==> src/rtl/serial_alu_pkg.sv <==
// Shared opcodes and controller state encoding for the bit-serial ALU.
package serial_alu_pkg;

    localparam logic [2:0] OP_AND  = 3'b000;
    localparam logic [2:0] OP_OR   = 3'b001;
    localparam logic [2:0] OP_XOR  = 3'b010;
    localparam logic [2:0] OP_NAND = 3'b011;
    localparam logic [2:0] OP_NOT  = 3'b100;
    localparam logic [2:0] OP_ADD  = 3'b101;

    typedef enum logic [1:0] {
        ST_IDLE = 2'b00,
        ST_RUN  = 2'b01,
        ST_DONE = 2'b10
    } state_t;

endpackage

==> src/rtl/AND2.sv <==
// Two-input AND gate primitive.
module AND2 (
    input  logic a,
    input  logic b,
    output logic y
);
    assign y = a & b;
endmodule

==> src/rtl/EXOR2.sv <==
// Two-input XOR gate primitive.
module EXOR2 (
    input  logic a,
    input  logic b,
    output logic y
);
    assign y = a ^ b;
endmodule

==> src/rtl/HA2.sv <==
// Half adder primitive: sum and carry of two bits.
module HA2 (
    input  logic a,
    input  logic b,
    output logic s,
    output logic c
);
    assign s = a ^ b;
    assign c = a & b;
endmodule

==> src/rtl/NAND2.sv <==
// Two-input NAND gate primitive.
module NAND2 (
    input  logic a,
    input  logic b,
    output logic y
);
    assign y = ~(a & b);
endmodule

==> src/rtl/NOT1.sv <==
// Inverter primitive.
module NOT1 (
    input  logic a,
    output logic y
);
    assign y = ~a;
endmodule

==> src/rtl/OR2.sv <==
// Two-input OR gate primitive.
module OR2 (
    input  logic a,
    input  logic b,
    output logic y
);
    assign y = a | b;
endmodule

==> src/rtl/alu_bit_slice.sv <==
// One-bit ALU slice built from gate primitives; shared by every bit position
// of the serial datapath.
module alu_bit_slice
    import serial_alu_pkg::*;
(
    input  logic       a,
    input  logic       b,
    input  logic       cin,
    input  logic [2:0] op,
    output logic       y,
    output logic       cout
);
    logic w_and, w_or, w_xor, w_nand, w_not;
    logic w_s1, w_c1, w_sum, w_c2;

    AND2  u_and  (.a(a), .b(b), .y(w_and));
    OR2   u_or   (.a(a), .b(b), .y(w_or));
    EXOR2 u_xor  (.a(a), .b(b), .y(w_xor));
    NAND2 u_nand (.a(a), .b(b), .y(w_nand));
    NOT1  u_not  (.a(a), .y(w_not));

    // Full adder as two half adders with the carries merged.
    HA2   u_ha0  (.a(a),    .b(b),   .s(w_s1),  .c(w_c1));
    HA2   u_ha1  (.a(w_s1), .b(cin), .s(w_sum), .c(w_c2));
    OR2   u_cor  (.a(w_c1), .b(w_c2), .y(cout));

    always_comb begin
        y = 1'b0;
        case (op)
            OP_AND:  y = w_and;
            OP_OR:   y = w_or;
            OP_XOR:  y = w_xor;
            OP_NAND: y = w_nand;
            OP_NOT:  y = w_not;
            OP_ADD:  y = w_sum;
            default: y = 1'b0;
        endcase
    end
endmodule

==> src/rtl/serial_alu_ctrl.sv <==
// Bit-serial ALU sequencer: captures operands on start, walks one slice per
// clock LSB first, and publishes result/carry with a one-cycle done pulse.
module serial_alu_ctrl
    import serial_alu_pkg::*;
#(
    parameter int WIDTH = 8,
    localparam int CNT_W = $clog2(WIDTH)
) (
    input  logic             clk,
    input  logic             rst_n,
    input  logic             start,
    input  logic [2:0]       op,
    input  logic [WIDTH-1:0] a,
    input  logic [WIDTH-1:0] b,
    output logic             busy,
    output logic             done,
    output logic [WIDTH-1:0] result,
    output logic             carry
);
    state_t           r_state;
    state_t           w_state_next;
    logic [CNT_W-1:0] r_cnt;
    logic [WIDTH-1:0] r_a_sh;
    logic [WIDTH-1:0] r_b_sh;
    logic [WIDTH-2:0] r_r_sh;
    logic [2:0]       r_op;
    logic             r_cy;
    logic [WIDTH-1:0] r_result;
    logic             r_carry;

    logic             w_y;
    logic             w_cout;
    logic             w_last;
    logic [WIDTH-1:0] w_r_next;

    alu_bit_slice u_slice (
        .a    (r_a_sh[0]),
        .b    (r_b_sh[0]),
        .cin  (r_cy),
        .op   (r_op),
        .y    (w_y),
        .cout (w_cout)
    );

    assign w_last   = (r_cnt == CNT_W'(WIDTH - 1));
    // The final slice bit lands in the MSB, completing the WIDTH-bit result.
    assign w_r_next = {w_y, r_r_sh};

    always_comb begin
        w_state_next = r_state;
        busy         = 1'b0;
        done         = 1'b0;
        case (r_state)
            ST_IDLE: begin
                if (start) w_state_next = ST_RUN;
            end
            ST_RUN: begin
                busy = 1'b1;
                if (w_last) w_state_next = ST_DONE;
            end
            ST_DONE: begin
                done         = 1'b1;
                w_state_next = start ? ST_RUN : ST_IDLE;
            end
            default: w_state_next = ST_IDLE;
        endcase
    end

    always_ff @(posedge clk) begin
        if (!rst_n) begin
            r_state <= ST_IDLE;
        end else begin
            r_state <= w_state_next;
        end
    end

    always_ff @(posedge clk) begin
        if (!rst_n) begin
            r_cnt    <= '0;
            r_a_sh   <= '0;
            r_b_sh   <= '0;
            r_r_sh   <= '0;
            r_op     <= '0;
            r_cy     <= 1'b0;
            r_result <= '0;
            r_carry  <= 1'b0;
        end else begin
            case (r_state)
                ST_IDLE, ST_DONE: begin
                    if (start) begin
                        r_a_sh <= a;
                        r_b_sh <= b;
                        r_op   <= op;
                        r_cy   <= 1'b0;
                        r_cnt  <= '0;
                    end
                end
                ST_RUN: begin
                    r_a_sh <= {1'b0, r_a_sh[WIDTH-1:1]};
                    r_b_sh <= {1'b0, r_b_sh[WIDTH-1:1]};
                    r_r_sh <= w_r_next[WIDTH-1:1];
                    r_cnt  <= r_cnt + CNT_W'(1);
                    if (r_op == OP_ADD) r_cy <= w_cout;
                    if (w_last) begin
                        r_result <= w_r_next;
                        r_carry  <= (r_op == OP_ADD) ? w_cout : 1'b0;
                    end
                end
                default: ;
            endcase
        end
    end

    assign result = r_result;
    assign carry  = r_carry;
endmodule

==> config.mk <==
export PLATFORM = asap7
export DESIGN_NAME = serial_alu_ctrl
export DESIGN_NICKNAME = d
export VERILOG_FILES = /design/src/rtl/serial_alu_pkg.sv /design/src/rtl/AND2.sv /design/src/rtl/EXOR2.sv /design/src/rtl/HA2.sv /design/src/rtl/NAND2.sv /design/src/rtl/NOT1.sv /design/src/rtl/OR2.sv /design/src/rtl/alu_bit_slice.sv /design/src/rtl/serial_alu_ctrl.sv
export SDC_FILE = /design/constraint.sdc
export NUM_CORES = 1
export LEC_CHECK = 0
export ABC_AREA = 1
export BUFFER_PORTS_ARGS = -buffer_cell BUFx2_ASAP7_75t_R
export CORE_AREA = 1 1 9.5 8
export CORNER = TC
export DETAILED_ROUTE_END_ITERATION = 10
export DIE_AREA = 0 0 10.5 9
export PLACE_DENSITY = 0.75
export RECOVER_POWER = 50
export SETUP_SLACK_MARGIN = 30.0
export SLEW_MARGIN = 20
export SYNTH_ARGS = -nofsm -noshare
export SYNTH_HDL_FRONTEND = slang
export SYNTH_SLANG_ARGS = --single-unit
==> constraint.sdc <==
# times in ps, capacitances in fF
create_clock -name clk -period 230 [get_ports clk]
set_input_delay 11.5 -clock clk [delete_from_list [all_inputs] [get_ports clk]]
set_output_delay 11.5 -clock clk [all_outputs]
set_load 3 [all_outputs]
==> run metrics, run 1 <==
share of layout cells above drive strength 1=a little under 50%; clock slew at reported path FFs=roughly 42 ps; drt first pass iters=2; P&R area growth vs syn=42.0%; min Tclk post-route=roughly 220 ps; Port Buffers=32; FF-to-FF Start=r_b_sh[0]; status=complete, no violations; CTS buffer count=5; Slew HR=about two thirds; routed wl M3=269 um; largest net degree at the start of global routing=17; H-tree depth=2; crit path DAT=between 200 and 250 ps; critical path's slowest cell=DFFHQNx1; Detail Placement HPWL=between 300 and 400 um; Worst Hold End=r_b_sh[7]; via count=between 2000 and 2500; gr usage total=8.00%; area of placed instances=approximately 33 sq um; crit share post-route=97.1%; Max Slew Vio Count=0; cell total after placement=299; Routed Antenna Nets=0; Hold WS=approximately 2.1 ps; die area=94.5 sq um; number of global-route vias before repair=about 2100; Starting Density=approximately half; non-filler cells, final=between 300 and 400; worst setup margin=just under 7 ps; Finished Cell Area=40.3 sq um; fill count=~290; Reg2Reg Setup Slack=approximately 7.0 ps; #FFs+latches synth=41; DP Worst Slack=around 3.8 ps; worst-path cell chain=INVx2 -> NOR2x1 -> BUFx12f -> BUFx12f -> BUFx6f; final hold violation count=0; HP Class=in2reg; cell mode on critical path=BUFx12f; Skew-Pair Late Insertion Delay=roughly 55 ps; I/O pins=33; r2r endpoint=result[7]; kind of cell adding the most delay to the critical path=buffers and inverters; chip height=9 um; clk_skew=around 6.1 ps; PD cells=about 12000 nW/um^2; most frequent cells in the layout=73 x BUFx2, 41 x DFFHQNx1, 32 x AOI21x1, 28 x INVx1, 20 x BUFx3; clk buf depth=2; Pleak=38.1 nW; routed len/inst=~1.6 um; first-pass GRT wire length=approximately 950 um; Sum Neg Setup Slack=0 ps; # diodes=0; core area=56.9 sq um; most common cell after layout, fill and taps aside=BUFx2; Top FF cell, synth=DFFHQNx1; share of flip-flops with an asynchronous set or reset=0%; M2 WL=about 230 um; reg2reg path depth=7; WHS Path Cells=4; unique cell type count in the Yosys netlist=25; NumNets Final=about 330; VDD IR max=0.00461 V; Synthesis Warnings=1; RSZ-0062 raised after global routing=yes; actual slew at the worst max-slew pin=around 110 ps; chip width=~11 um; 1st-iter DRT viols=10; M4 Routed Length=~52 um; CP startpoint kind=register; Crit Path Class=reg2out; critical path data required time=219 ps; # rows=25; DRC viols=0; Crit Path Max Fanout=5; CP endpoint kind=primary output; Root Buffer Master=BUFx2; min-delay src=b[7]; Core Util, Final=between 70 and 80%; Critical path buffers and inverters=4; Routed WL=roughly 570 um; Total Power=a little over 0.5 mW; Synth Area per Inst=about 0.13 sq um; GRT overflow=0; CP max stage delay=65 ps; cell area after synthesis=28.4 sq um; gpl congestion=0.507; Seq/Total Area, Yosys=a little over two fifths; Vias/cell=roughly 6; CTS tree=built; fmax=approximately 4500 MHz; Max-cap violations=0; Synth Instances=approximately 210; Setup-failing EPs final=0; Net Count, Synth=roughly 230; clk sinks=41
routing by layer:
layer,share of wire [%],GRT usage (%)
M5,3.2,2.37
M2,40,18.9
M7,0,0
M4,9.1,2.52
M3,47,15.2
M6,0,0
registers in the layout (all words and copies together) (netlist names):
| name | count |
|---|---|
| r_a_sh | 8 |
| carry | 1 |
| r_cy | 1 |
| r_cnt | 3 |
| result | 8 |
| r_state | 2 |
| r_b_sh | 8 |
| r_r_sh | 7 |
| r_op | 3 |
cells in the mapped netlist, types with 2 or more instances:
cell | instances | share of area [%]
DFFHQNx1 | 41 | 42
AOI21x1 | 32 | 13
INVx1 | 31 | 4.8
NAND2x1 | 18 | 5.5
OAI21x1 | 13 | 5.3
AOI22x1 | 12 | 6.2
AO21x1 | 11 | 3.4
NOR2x1 | 11 | 3.4
OA21x2 | 9 | 3.2
AND2x2 | 6 | 1.8
BUFx2 | 6 | 1.5
AND3x1 | 3 | 0.92
BUFx3 | 3 | 0.92
NOR2x2 | 3 | 1.5
OR3x1 | 2 | 0.62
power by group:
| group | leakage, nW | internal (mW) | total, mW | switching, mW |
|---|---|---|---|---|
| registers | 9.14 | 0.225 | 0.233 | 0.00872 |
| logic | 27.7 | 0.0616 | 0.123 | 0.0609 |
| clock network | 1.27 | 0.0749 | 0.148 | 0.0727 |
| total | 38.1 | 0.361 | 0.503 | 0.142 |
final cells by class:
type,count,area (sq um),area share (%)
flip-flops and latches,41,12.0,29.7
well taps,50,1.46,3.62
inverters,32,1.46,3.62
clock buffers,7,0.919,2.28
multi-input cells,127,14.8,36.7
clock inverters,1,0.0729,0.181
repair buffers,104,9.62,23.9
kinds of logic (layout without fill, tap and decap cells):
kind of cell,count (synthesis),in the layout,share of synthesized area [%]
adders and majority gates,1,1,0.719
and+or+nand+nor,46,46,15.3
DFF,41,41,42.1
buffers and inverters,43,144,8.79
AOI/OAI and AO/OA,80,80,33.0
timing repair:
item / 4_1_cts / 5_1_grt
hold buffers: 33 / 0
setup endpoints to repair: 38 / 37
gates cloned: 3 / 0
hold endpoints to repair: 18 / 0
setup buffers: 16 / 3
resized for setup: 27 / 13
pin swaps: 16 / 9
worst max path at each step:
stage	from	end	slack, ps	depth (start not counted)
after floorplan	r_a_sh[0]	r_r_sh[6]	10	7
after global placement	r_cy	result[7]	7	7
after CTS	r_b_sh[0]	result[7]	8	7
after detailed placement	r_cy	result[7]	4	7
final	r_state[1]	busy	7	5
after global routing	r_b_sh[0]	result[7]	-4	7
worst reg2reg max path: cells and delay by family, from the launching register on:
| kind | cells | stage delay, ps |
|---|---|---|
| buffers and inverters | 1 | 15 |
| DFF | 1 | 64 |
| and+or+nand+nor | 2 | 36 |
| adders and majority gates | 1 | 57 |
| AOI/OAI and AO/OA | 3 | 38 |
Power figures use the tool's default switching activity.
==> run 2, diff against run 1 <==
--- a/config.mk
+++ b/config.mk
@@ -7,11 +7,11 @@
 export LEC_CHECK = 0
 export ABC_AREA = 1
 export BUFFER_PORTS_ARGS = -buffer_cell BUFx2_ASAP7_75t_R
-export CORE_AREA = 1 1 9.5 8
+export CORE_AREA = 1 1 9.2 7.8
 export CORNER = TC
 export DETAILED_ROUTE_END_ITERATION = 10
-export DIE_AREA = 0 0 10.5 9
-export PLACE_DENSITY = 0.75
+export DIE_AREA = 0 0 10.2 8.8
+export PLACE_DENSITY = 0.77
 export RECOVER_POWER = 50
 export SETUP_SLACK_MARGIN = 30.0
 export SLEW_MARGIN = 20
==> constraint.sdc (replaced) <==
# times in ps, capacitances in fF
create_clock -name clk -period 260 [get_ports clk]
set_input_delay 13 -clock clk [delete_from_list [all_inputs] [get_ports clk]]
set_output_delay 13 -clock clk [all_outputs]
set_load 3 [all_outputs]
==> run 2 against run 1 <==
Total power shrank 24%. Clock power shrank 41%. Clock-buffer cell count is the same. Utilization shrank 1.4 points. Critical endpoint is now r_b_sh[4]. Largest cell class unchanged.
==> run metrics, run 2 (same netlist as run 1, synthesis figures left out) <==
status=complete, no violations; DRC viols=0; HP Class=in2reg; Reg2Reg Setup Slack=31 ps; VDD IR max=roughly 0.0029 V; M4 Routed Length=about 42 um; critical path's slowest cell=DFFHQNx2; Starting Density=53.7%; crit share post-route=between 80 and 90%; P&R area growth vs syn=29.2%; core area=~53 sq um; multi-input logic area=around 14 sq um; Detail Placement HPWL=~340 um; GRT overflow=0; cell total after placement=289; CTS buffer count=5; # diodes=0; Root Buffer Master=BUFx2; clock slew at reported path FFs=between 30 and 40 ps; Port Buffers=32; fill count=about 280; CTS tree=built; M2 WL=213 um; Sum Neg Setup Slack=0 ps; Pleak=32.0 nW; actual slew at the worst max-slew pin=around 120 ps; fmax=around 4400 MHz; 1st-iter DRT viols=15; Crit Path Class=reg2reg; PD cells=between 10000 and 15000 nW/um^2; Vias/cell=5.97; Routed WL=a little over 500 um; via count=2097; cell mode on critical path=NOR2x1; min Tclk post-route=between 200 and 250 ps; # rows=24; drt first pass iters=2; chip width=10.2 um; Max-cap violations=0; Slew HR=around 63%; worst-path cell chain=NOR2x1 -> NOR2x1 -> BUFx3 -> AOI21x1 -> OA21x2; number of global-route vias before repair=between 1500 and 2000; gr usage total=under 10%; CP startpoint kind=register; die area=89.8 sq um; most frequent cells in the layout=73 x BUFx2, 40 x DFFHQNx1, 32 x AOI21x1, 28 x INVx1, 26 x BUFx3; crit path DAT=around 270 ps; clk_skew=about 4.4 ps; gpl congestion=0.499; clk buf depth=2; RSZ-0062 raised after global routing=yes; clk sinks=between 40 and 50; share of layout cells above drive strength 1=about two fifths; Skew-Pair Late Insertion Delay=around 53 ps; routed wl M3=~240 um; critical path data required time=302 ps; first-pass GRT wire length=just over 800 um; H-tree depth=2; Crit Path Max Fanout=11; Core Util, Final=around 69%; Total Power=about 0.38 mW; Max Slew Vio Count=0; max layer used=M5; Routed Antenna Nets=0; I/O pins=33; routed len/inst=1.45 um; chip height=between 8 and 9 um; largest net degree at the start of global routing=20; CP endpoint kind=register; NumNets Final=around 330; most common cell after layout, fill and taps aside=BUFx2; final hold violation count=0; Setup-failing EPs final=0; Hold WS=between 4 and 5 ps; non-filler cells, final=around 350; kind of cell adding the most delay to the critical path=flip-flops; Critical path buffers and inverters=1; register area=12.0 sq um; CP max stage delay=~75 ps
-- run 2: cell types whose count changed in the layout (fill, tap and decap cells not counted), sizes merged --
cell,before,now
BUF,111,102
INV,33,32
NOR2,14,15
-- run 2: worst paths after layout --
check              from   endpoint  cells after the start
max          r_state[0]  r_b_sh[4]                      5
min                b[7]  r_b_sh[7]                      4
max reg2reg  r_state[0]  r_b_sh[4]                      5
min reg2reg   r_r_sh[0]  result[0]                      1
-- run 2: metrics by stage --
stage | setup slack, ps | area, sq um
6_report | 31.4 | 36.7
5_1_grt | 22.6 | 36.7
4_1_cts | 32.6 | 35.1
3_5_place_dp | 21.9 | 31.8
3_3_place_gp | 25.2 | 31.8
2_1_floorplan | 32.8 | 28.4
-- run 2: final cells by class --
| cell class | instances | share of cell area [%] |
|---|---|---|
| Timing Repair Buffer | 95 | 20.3 |
| Clock buffer | 7 | 1.51 |
| Inverter | 32 | 3.98 |
| Multi-Input combinational cell | 128 | 37.7 |
| Tap cell | 48 | 3.82 |
| Sequential cell | 41 | 32.6 |
-- run 2: timing repair --
item / in CTS / in global routing
setup endpoints to repair: 4 / 14
pin swaps: 1 / 6
cloned: 0 / 1
resized for setup: 4 / 3
hold endpoints to repair: 17 / 0
setup buffers: 4 / 18
hold buffers: 32 / 0
-- run 2: metal layers --
metal,GRT usage [%],vias to the layer above
M1,-,874
M4,2.62,20
M3,13.3,94
M5,2.38,0
M6,0,0
M2,17.0,1109
M7,0,-
-- run 2: power by group --
part,leakage [nW],internal [mW],switching [mW]
Combinational,22.3,0.0418,0.0457
Sequential,9.19,0.199,0.00789
Clock,0.546,0.0305,0.0574
-- run 2: tightest hold or removal path: cells and delay by family --
family	cells	cell delay [ps]
simple gates	2	33
compound gates	1	16
buf+inv	1	15
==> run 3, diff against run 2 <==
--- a/config.mk
+++ b/config.mk
@@ -5,12 +5,11 @@
 export SDC_FILE = /design/constraint.sdc
 export NUM_CORES = 1
 export LEC_CHECK = 0
-export ABC_AREA = 1
 export BUFFER_PORTS_ARGS = -buffer_cell BUFx2_ASAP7_75t_R
-export CORE_AREA = 1 1 9.2 7.8
+export CORE_AREA = 1 1 9.1 7.7
 export CORNER = TC
 export DETAILED_ROUTE_END_ITERATION = 10
-export DIE_AREA = 0 0 10.2 8.8
+export DIE_AREA = 0 0 10.1 8.7
 export PLACE_DENSITY = 0.77
 export RECOVER_POWER = 50
 export SETUP_SLACK_MARGIN = 30.0
==> run 3 against run 2 <==
Maximum frequency down 4.3%. Critical path depth unchanged. First-iteration DRC count rose to 5.1 times the previous value. Final cell count down 6.0%. Largest cell class unchanged. Largest power group unchanged.
==> run metrics, run 3 <==
status=complete, no violations; critical path's slowest cell=DFFHQNx1; Sum Neg Setup Slack=0 ps; FF-to-FF Start=r_cnt[1]; kind of cell adding the most delay to the critical path=simple AND/OR/NAND/NOR gates; worst-path cell chain=NOR2x1 -> AND4x1 -> BUFx3 -> NAND2x1 -> OA211x2; chip height=roughly 8.7 um; M2 WL=208 um; fmax=approximately 4200 MHz; reg2reg path depth=5; global-route M3 utilization=between 10% and 20%; CTS tree=built; Crit Path Max Fanout=12; # rows=24; I/O pins=33; Synth Area per Inst=between 0.1 and 0.15 sq um; Port Buffers=32; most frequent cells in the layout=59 x BUFx2, 41 x DFFHQNx1, 33 x INVx1, 22 x OA21x2, 21 x NOR2x1; fill count=roughly 280; GR M2 Demand/Resource=~17%; Synthesis Warnings=1; CP max stage delay=70 ps; unique cell type count in the Yosys netlist=27; clock slew at reported path FFs=approximately 38 ps; Root Buffer Master=BUFx2; M4 Routed Length=about 37 um; Net Count, Synth=approximately 240; CTS buffer count=5; HP Class=in2reg; core area=about 52 sq um; Top FF cell, synth=DFFHQNx1; Crit Path Class=reg2reg; Slew HR=59.9%; M4 GRT Util=under 10%; min-delay src=b[5]; via count=just over 2000; PD cells=12400 nW/um^2; die area=just under 90 sq um; Detail Placement HPWL=approximately 320 um; cell area after synthesis=between 20 and 30 sq um; Reg2Reg Setup Slack=roughly 21 ps; Pleak=approximately 33 nW; first-pass GRT wire length=842 um; # diodes=0; critical path data required time=roughly 320 ps; crit share post-route=91.9%; routed wl M3=~240 um; gpl congestion=between 0.5 and 0.6; min Tclk post-route=roughly 240 ps; final hold violation count=0; routed len/inst=approximately 1.5 um; area of placed instances=31.0 sq um; H-tree depth=2; GRT overflow=0; Synth area leaders=DFFHQNx1 43%, OA211x2 8.4%, OA21x2 8.1%; Starting Density=between 50% and 60%; #FFs+latches synth=41; P&R area growth vs syn=24.0%; most common cell after layout, fill and taps aside=BUFx2; largest area contributor in the netlist=DFFHQNx1; Skew-Pair Late Insertion Delay=about 55 ps; Synth Instances=~220; VDD IR max=just over 0.004 V; top-area cell type share of the netlist area=42.9%; RSZ-0062 raised after global routing=yes; Finished Cell Area=34.6 sq um; top-count cell post-synth=DFFHQNx1; largest net degree at the start of global routing=42; crit path DAT=294 ps; CP startpoint kind=register; GRT busiest layer=M2; Routed Antenna Nets=0; r2r endpoint=result[6]; Vias/cell=between 6 and 7; drt first pass iters=2; Setup-failing EPs final=0; synth cell count leaders=41 x DFFHQNx1, 37 x INVx1, 22 x OA21x2; Critical path buffers and inverters=1; 1st-iter DRT viols=between 70 and 80; Routed WL=503 um; share of layout cells above drive strength 1=50.4%; WHS Path Cells=3; Max-cap violations=0; number of global-route vias before repair=slightly below 2000; actual slew at the worst max-slew pin=128 ps; Worst Hold End=r_b_sh[5]; gr usage total=7.41%; clk_skew=between 5 and 6 ps; NumNets Final=304; share of flip-flops with an asynchronous set or reset=0%; CP endpoint kind=register; Max Slew Vio Count=0; clk buf depth=2; Seq/Total Area, Yosys=a little over two fifths; clk sinks=between 40 and 50; chip width=just over 10 um; DRC viols=0
[run 3: cell families after synthesis]
logic type | count (synthesis) | share of synthesized area (%)
AO/OA/AOI/OAI | 63 | 25.5
AND/OR/NAND/NOR | 61 | 19.6
buffers and inverters | 52 | 11.2
flip-flops | 41 | 42.9
adder cells (fa/ha/maj) | 1 | 0.733
[run 3: worst max-delay path by stage]
stage / slack, ps / endpoint / from / depth (start not counted)
2_1_floorplan: 20 / r_r_sh[6] / r_b_sh[0] / 6
3_3_place_gp: 30 / r_r_sh[6] / r_a_sh[0] / 6
3_5_place_dp: 26 / result[7] / r_a_sh[0] / 6
4_1_cts: 31 / done / r_state[1] / 3
5_1_grt: 16 / done / r_state[0] / 4
6_report: 21 / result[6] / r_cnt[1] / 5
[run 3: per-stage QoR]
step / total power [mW] / worst slack (ps) / hold slack [ps] / utilization (%) / instances
2_1_floorplan: 0.268 / 20.1 / 32.4 / - / 218
3_3_place_gp: 0.276 / 30.2 / 49.3 / 59.5 / 293
3_5_place_dp: 0.276 / 26.3 / 49.1 / 59.5 / 293
4_1_cts: 0.429 / 30.6 / 0.296 / 65.1 / 323
5_1_grt: 0.438 / 16.2 / 0.335 / 66.3 / 330
6_report: 0.429 / 21.1 / 3.98 / 66.3 / 330
[run 3: layer usage]
metal / up-vias / share of wire, %
M7: - / 0
M6: 0 / 0
M5: 0 / 4.2
M4: 27 / 7.4
M3: 103 / 47
M2: 1070 / 41
M1: 858 / -
[run 3: power by group]
group	total (mW)	internal, mW	switching [mW]	leakage [nW]
Combinational	0.0705	0.0376	0.0328	22.0
Clock	0.154	0.0898	0.0638	1.67
Sequential	0.205	0.198	0.00683	9.13
[run 3: what timing repair did]
item                                    CTS  global route
hold buffers                             17             1
pin swaps                                 1             4
setup buffers                             5             6
endpoints found under the setup margin    4            15
gates resized for setup                   2             4
hold endpoints to repair                 15             1
[run 3: cell type report]
cell class | count | area, sq um | share of cell area [%]
repair buffers | 69 | 5.31 | 15.4
clock buffers | 8 | 1.21 | 3.50
well taps | 48 | 1.40 | 4.05
inverters | 39 | 1.82 | 5.27
multi-input cells | 125 | 12.9 | 37.2
flip-flops and latches | 41 | 12.0 | 34.6
[run 3: tightest hold or removal path: stages]
cell     delay [ps]
BUFx2            15
AO21x1           19
OA211x2          30
